==> config.mk <==
export PLATFORM = asap7
export DESIGN_NAME = phys_reg_free_list
export DESIGN_NICKNAME = d
export VERILOG_FILES = /design/src/rtl/rv32i_types.sv /design/src/rtl/phys_reg_free_list.sv
export SDC_FILE = /design/constraint.sdc
export NUM_CORES = 1
export LEC_CHECK = 0
export BUFFER_PORTS_ARGS = -buffer_cell BUFx2_ASAP7_75t_R
export CORE_ASPECT_RATIO = 1.5
export CORE_MARGIN = 0.5
export CORE_UTILIZATION = 32
export CORNER = TC
export DETAILED_ROUTE_END_ITERATION = 12
export PLACE_DENSITY = 0.56
export SYNTH_ARGS = -nofsm -noshare
export SYNTH_HDL_FRONTEND = slang
export SYNTH_SLANG_ARGS = --single-unit
==> constraint.sdc <==
# times in ps, capacitances in fF
create_clock -name clk -period 635 [get_ports clk]
set_input_delay 63.5 -clock clk [delete_from_list [all_inputs] [get_ports clk]]
set_output_delay 63.5 -clock clk [all_outputs]
set_load 10 [all_outputs]
==> src/rtl/rv32i_types.sv <==
// Shared rename/commit types: physical and architectural register index widths.
// 64 physical registers back 32 architectural registers.
package rv32i_types;
    localparam int PHYS_REG_IDX = 5;
    localparam int ARCH_REG_IDX = 4;

    typedef logic [PHYS_REG_IDX:0] phys_reg_t;
endpackage

==> src/rtl/phys_reg_free_list.sv <==
// Circular free list of physical register indices; rename pops pd, commit pushes up to two old pds.
// Latency: alloc_pd is combinational from head; releases become allocatable the cycle after the write.
// Backpressure: alloc_ready low when empty or flushing; releases that would overfill are dropped and flagged.
module phys_reg_free_list
    import rv32i_types::*;
#(
    parameter int FL_PHYS_REG_IDX = PHYS_REG_IDX,
    parameter int FL_ARCH_REG_IDX = ARCH_REG_IDX,
    parameter int FL_DEPTH        = (1 << (FL_PHYS_REG_IDX + 1)) - (1 << (FL_ARCH_REG_IDX + 1))
) (
    input  logic                          clk,
    input  logic                          rst,
    input  logic                          alloc_req,
    output logic                          alloc_ready,
    output logic [FL_PHYS_REG_IDX:0]      alloc_pd,
    input  logic                          free_valid_0,
    input  logic [FL_PHYS_REG_IDX:0]      free_pd_0,
    input  logic                          free_valid_1,
    input  logic [FL_PHYS_REG_IDX:0]      free_pd_1,
    input  logic                          branch_mispredict,
    output logic [$clog2(FL_DEPTH):0]     free_count,
    output logic                          overflow_err
);
    localparam int IDX_W    = $clog2(FL_DEPTH);
    localparam int PTR_W    = IDX_W + 1;
    localparam int PD_W     = FL_PHYS_REG_IDX + 1;
    localparam int FIRST_PD = 1 << (FL_ARCH_REG_IDX + 1);

    logic [PD_W-1:0]  entries [FL_DEPTH];
    logic [PTR_W-1:0] head;
    logic [PTR_W-1:0] tail;
    logic [PTR_W-1:0] count;
    logic [PTR_W-1:0] count_post;
    logic [PTR_W-1:0] count_mid;
    logic [PTR_W-1:0] tail_next;
    logic [IDX_W-1:0] wr_idx0;
    logic [IDX_W-1:0] wr_idx1;
    logic             grant;
    logic             want0;
    logic             want1;
    logic             accept0;
    logic             accept1;

    assign count       = tail - head;
    assign free_count  = count;
    assign alloc_ready = (count != '0) && !branch_mispredict;
    assign alloc_pd    = entries[head[IDX_W-1:0]];
    assign grant       = alloc_req && alloc_ready;

    // Room is judged on the post-grant count, so alloc plus release at full is legal.
    assign count_post = count - PTR_W'(grant);
    assign want0      = free_valid_0 && (free_pd_0 != '0);
    assign accept0    = want0 && (count_post < PTR_W'(FL_DEPTH));
    assign count_mid  = count_post + PTR_W'(accept0);
    assign want1      = free_valid_1 && (free_pd_1 != '0);
    assign accept1    = want1 && (count_mid < PTR_W'(FL_DEPTH));

    assign tail_next = tail + PTR_W'(accept0) + PTR_W'(accept1);
    assign wr_idx0   = tail[IDX_W-1:0];
    assign wr_idx1   = tail[IDX_W-1:0] + IDX_W'(accept0);

    always_ff @(posedge clk) begin
        if (rst) begin
            for (int i = 0; i < FL_DEPTH; i++) begin
                entries[i] <= PD_W'(FIRST_PD + i);
            end
            head         <= '0;
            tail         <= {1'b1, {IDX_W{1'b0}}};
            overflow_err <= 1'b0;
        end else begin
            if (accept0) begin
                entries[wr_idx0] <= free_pd_0;
            end
            if (accept1) begin
                entries[wr_idx1] <= free_pd_1;
            end
            tail <= tail_next;
            // On flush the newest FL_DEPTH writes are exactly the pds the RRF does not hold.
            if (branch_mispredict) begin
                head <= {~tail_next[PTR_W-1], tail_next[IDX_W-1:0]};
            end else if (grant) begin
                head <= head + PTR_W'(1);
            end
            if ((want0 && !accept0) || (want1 && !accept1)) begin
                overflow_err <= 1'b1;
            end
        end
    end
endmodule

==> results_dict.tcl, run 1 <==
set metrics [dict create \
    outcome "finished, final reports clean" \
    cts.sinks 210 \
    fin_skew_ps 9.27 \
    num_rows 113 \
    clockRootBuffer "BUFx8" \
    synth_largest_area_cell "DFFHQNx1" \
    vdd_drop_max_mv 2.06 \
    syn_avg_cell_area_um2 0.121 \
    finalWorstSetupSlack_ps 30.2 \
    clk_path_buf_depth 3 \
    final_nets 1608 \
    dieWidth_um 21.4 \
    ys_warn_count 1 \
    cp_data_required_time_ps 713 \
    first_pass_iters 6 \
    synthArstFlopShare_pct 0 \
    place_ws_ps 46.3 \
    end_kind "flop" \
    hp-class "input port to flop" \
    powerDensity_nw_per_um2 6030 \
    yosysSeqAreaShare_pct 30.5 \
    hpwl_um 4150 \
    rsz0062_at_grt "no" \
    io_buffers 31 \
    post-route-period-util_pct 95.2 \
    holdWs_ps 35.6 \
    syn_inst 1662 \
    holdBufCountCts 0 \
    cts_resized 0 \
    fmax_mhz 1650 \
    synthesis.area_um2 201 \
    num_io_pins 32 \
    ys_seq_elements 210 \
    synth_cell_types 45 \
    syn2layout_area_growth_pct 2.72 \
    die_area_um2 679 \
    synthTopCellsByArea "DFFHQNx1 31%, NAND2x1 8.2%, OA211x2 6.6%" \
    start_kind "flop" \
    criticalPathCategory "flop to flop" \
    gr-total-overflow 0 \
    globalplace.congestion 0.582 \
    path_clk_slew_ps 22 \
    cts_tree "done" \
    wl_per_cell_um 3.48 \
    grt_pass1_wl_um 8910 \
    cts_max_level 1 \
    initial_core_util_pct 32.3 \
    vias 16700 \
    tns_ps 0 \
    drtIter0Drc 455 \
    cap_violations 0 \
    cp_max_fo 19 \
    cts_setup_buffers 0 \
    antenna_cells 0 \
    synth_top_area_share_pct 30.5 \
    place_inst 1799 \
    final.min_clock_period_ps 605 \
    hold_violations 0 \
    grt_max_degree 72 \
    critPathArrivalTime_ps 683 \
    post-route-drc-count 0 \
    syn-num-nets 1682 \
    gr-usage-all-layers_pct 10.8 \
    tightest_slew_ps 222 \
    synthFlopType "DFFHQNx1" \
    die_h_um 31.7 \
    setup_viol 0 \
    core_um2 621 \
    worstSkewPairLatency_ps 85 \
    postRouteAntennaNets 0 \
    cts_buffers 13 \
    final_max_slew_viol_count 0 \
    grt_pass1_vias 14100 \
    fin_cells 1821 \
    post-route-util_pct 33.2 \
    vias_per_cell 9.18 \
    slew-limit-headroom_pct 30.6 \
    drive_above_1_share_pct 25.6 \
    p_leak_nw 201 \
    wl_um 6330 \
]
==> placed cells by master (no fill, tap or decap), types with 8 or more instances in the layout <==
master	synthesis	routed
OA211x2	114	114
AOI221x1	8	8
NAND2x1	189	189
BUFx2	143	32
BUFx16f	0	10
NAND2x2	8	8
NOR2x1	26	26
AO21x1	148	148
DFFHQNx1	210	209
OR3x1	69	69
INVx1	163	162
AO32x1	88	88
BUFx6f	11	10
AND2x2	39	39
AO222x2	12	12
AOI21x1	68	68
OAI21x1	11	11
OA21x2	77	77
AOI211x1	19	19
OA222x2	9	9
OR4x1	17	17
AO221x1	46	46
AO33x2	11	11
AND4x1	9	9
AND3x1	99	99
BUFx3	15	43
==> final timing paths <==
path | slack (ps) | startpoint | cells after the start | endpoint
setup / recovery | 30 | head[0]$_SDFFE_PP0P_ | 14 | entries[20][1]$_DFFE_PP_
hold / removal | 36 | free_valid_1 | 4 | overflow_err$_SDFFE_PP0P_
setup reg to reg | 30 | head[0]$_SDFFE_PP0P_ | 14 | entries[20][1]$_DFFE_PP_
hold reg to reg | 53 | entries[11][5]$_DFFE_PP_ | 1 | entries[11][5]$_DFFE_PP_
==> cells by family after synthesis <==
logic type	Yosys count	synth area share, %
AOI/OAI and AO/OA	616	35.6
and+or+nand+nor	479	21.7
buffers and inverters	342	10.9
DFF	210	30.5
xor gates and xnor gates	12	0.981
adders and majority gates	3	0.269
==> through the flow <==
step / area, um^2 / total power [W]
2_1_floorplan: 201 / 0.000876
3_3_place_gp: 201 / 0.000935
6_report: 206 / 0.00124
4_1_cts: 206 / 0.00124
5_1_grt: 206 / 0.00127
3_5_place_dp: 201 / 0.000935
==> worst max-delay path: stages (launching register included) <==
cell      delay, ps
DFFHQNx1         56
INVx1            23
NAND2x1          21
FAx1             37
XNOR2x1          36
XNOR2x1          29
OR3x1            37
AOI21x1          21
AO32x1           63
BUFx6f           42
AND2x2           23
OA211x2          65
BUFx3            51
AOI211x1         46
AO21x1           33
==> layer usage <==
metal	vias up	wire [um]	GRT usage, %
M1	5868	-	-
M2	9479	2060	22.6
M3	1249	3520	25.5
M4	129	544	1.10
M5	0	206	2.54
M6	0	0	0
M7	-	0	0
==> registers in the layout, summed over array words and instances (netlist names), named ones only <==
name / cells
entries: 192
head: 6
tail: 6
overflow_err: 1
==> area by class of cell <==
cell class / instances / area (um^2)
clock buffer: 20 / 5.00
timing repair buffer: 85 / 7.92
multi-input combinational: 1110 / 118
clock inverter: 2 / 0.248
fill: 2922 / 415
tap: 226 / 6.59
inverter: 168 / 7.49
sequential: 210 / 61.3
==> synthesized netlist by cell type, types with 4 or more instances <==
| cell type | instances |
|---|---|
| AO32x1 | 88 |
| OA222x2 | 9 |
| OR2x2 | 7 |
| OAI21x1 | 11 |
| NAND2x2 | 8 |
| AO21x1 | 148 |
| NAND2x1 | 189 |
| AND2x4 | 4 |
| NAND3x1 | 7 |
| OA211x2 | 114 |
| AOI211x1 | 19 |
| AND3x1 | 99 |
| XNOR2x2 | 6 |
| AND4x1 | 9 |
| AO33x2 | 11 |
| AO222x2 | 12 |
| AO221x1 | 46 |
| AOI221x1 | 8 |
| BUFx6f | 11 |
| AOI21x1 | 68 |
| AND5x1 | 4 |
| OA21x2 | 77 |
| NOR2x1 | 26 |
| BUFx2 | 143 |
| BUFx3 | 15 |
| AND2x2 | 39 |
| DFFHQNx1 | 210 |
| OR4x1 | 17 |
| INVx1 | 163 |
| OR3x1 | 69 |
==> where the power goes <==
group	internal, W	total, W	switching, W
clock network	0.000166	0.000316	0.000150
registers	0.000418	0.000436	0.0000178
logic	0.000184	0.000491	0.000306
total	0.000769	0.00124	0.000474
No activity file was read; power rests on OpenSTA's default activity.
==> inputs of run 2 (changes only) <==
Settings changed: GPL_TIMING_DRIVEN set to 0.
Clock period 635 ps to 580 ps, I/O delays scaled along.
==> results_dict.tcl, run 2 (same netlist as run 1, synthesis figures left out) <==
set metrics [dict create \
    outcome "finished, final reports clean" \
    die_h_um 31.7 \
    post-route-drc-count 0 \
    start_kind "flop" \
    wl_per_cell_um 4.42 \
    hold_violations 0 \
    cts.sinks 210 \
    fin_cells 1955 \
    num_rows 113 \
    initial_core_util_pct 32.3 \
    criticalPathCategory "flop to flop" \
    vias 18800 \
    final_max_slew_viol_count 0 \
    final.min_clock_period_ps 575 \
    io_buffers 26 \
    post-route-util_pct 34.8 \
    num_io_pins 32 \
    drtIter0Drc 549 \
    cts_buffers 13 \
    final_common_cell "DFFHQNx1" \
    clockRootBuffer "BUFx8" \
    holdBufCountCts 0 \
    syn2layout_area_growth_pct 7.86 \
    worstSkewPairLatency_ps 84 \
    tightest_slew_ps 154 \
    powerDensity_nw_per_um2 6910 \
    die_area_um2 679 \
    rsz0062_at_grt "yes" \
    postRouteAntennaNets 0 \
    dieWidth_um 21.4 \
    tns_ps 0 \
    end_kind "flop" \
    place_ws_ps -59.3 \
    gr-total-overflow 0 \
    globalplace.congestion 0.725 \
    cp_data_required_time_ps 661 \
    fmax_mhz 1740 \
    hp-class "input port to flop" \
    cp_max_fo 5 \
    cts_tree "done" \
    critPathArrivalTime_ps 657 \
    clk_path_buf_depth 3 \
    gr-usage-all-layers_pct 14.8 \
    wl_um 8630 \
    vias_per_cell 9.60 \
    path_clk_slew_ps 21 \
    post-route-period-util_pct 99.2 \
    place_inst 1914 \
    setup_viol 0 \
    antenna_cells 0 \
    finalWorstSetupSlack_ps 4.57 \
    largest_registers "entries x192, head x6, tail x6" \
    cap_violations 0 \
    first_pass_iters 5 \
    grt_pass1_wl_um 11400 \
    fin_skew_ps 7.33 \
    largest_reg_flops 192 \
    p_leak_nw 216 \
    cts_max_level 1 \
    final_nets 1743 \
    drive_above_1_share_pct 31.5 \
    core_um2 621 \
    regMostFlops "entries" \
    hpwl_um 6360 \
    mostFrequentLayoutCells "209 x DFFHQNx1, 188 x NAND2x1, 170 x BUFx2, 162 x INVx1, 148 x AO21x1" \
    slew-limit-headroom_pct 51.9 \
    grt_max_degree 26 \
    vdd_drop_max_mv 2.29 \
    grt_pass1_vias 15900 \
]
-- run 2: area by class of cell --
class	instances	area, um^2
buffer	173	14.3
clock buffer	19	5.10
clock inverter	2	0.190
fill	2973	405
inverter	168	7.48
multi-input combinational	1110	118
sequential	210	61.3
tap	226	6.59
timing repair buffer	47	3.78
-- run 2: stage by stage --
stage                     total power (W)  hold slack, ps  instance area, um^2
final                             0.00150            28.9                  216
after global routing              0.00151            30.1                  216
after CTS                         0.00146            27.5                  215
after detailed placement          0.00111            53.2                  209
after global placement            0.00111            52.9                  209
after floorplan                  0.000967            51.5                  201
-- run 2: final timing paths --
kind | end | slack [ps] | cells past startpoint | start
worst min register to register | entries[16][5]$_DFFE_PP_ | 53 | 1 | entries[16][5]$_DFFE_PP_
worst max register to register | head[5]$_SDFFE_PP0P_ | 5 | 17 | head[0]$_SDFFE_PP0P_
worst max-delay path | head[5]$_SDFFE_PP0P_ | 5 | 17 | head[0]$_SDFFE_PP0P_
worst min-delay path | entries[1][5]$_DFFE_PP_ | 29 | 4 | free_pd_0[5]
-- run 2: critical path, stage by stage, from the launching register on --
cell and delay, ps:
DFFHQNx2 65, INVx2 23, NAND2x2 13, FAx1 36
XNOR2x1 31, XNOR2x2 40, OR3x1 35, BUFx3 21
OR4x1 39, AO33x2 42, BUFx6f 20, FAx1 33
BUFx3 28, BUFx3 19, OR3x1 22, XNOR2x2 39
AO32x1 30, AO32x1 31
-- run 2: power breakdown --
| part | total [W] | leakage [nW] | internal [W] | switching (W) |
|---|---|---|---|---|
| sequential | 0.000472 | 45.3 | 0.000457 | 0.0000143 |
| combinational | 0.000669 | 162 | 0.000258 | 0.000411 |
| clock | 0.000355 | 8.14 | 0.000188 | 0.000168 |
| total | 0.00150 | 216 | 0.000903 | 0.000593 |
-- run 2: routing by layer --
metal,track usage (%),wire length (um),vias up,part of all wire (%)
M7,1.10,83,-,0.96
M6,0.321,28,29,0.32
M5,7.25,666,35,7.7
M4,3.30,906,413,10
M3,32.7,4440,1874,51
M2,27.3,2500,10300,29
M1,-,-,6139,-
-- run 2: repair_timing --
| item | in CTS | in global routing |
|---|---|---|
| cloned | 0 | 1 |
| endpoints found under the hold margin | 0 | 0 |
| pin swaps | 3 | 11 |
| gates resized for setup | 3 | 0 |
| setup endpoints to repair | 87 | 4 |
| setup buffers | 5 | 15 |
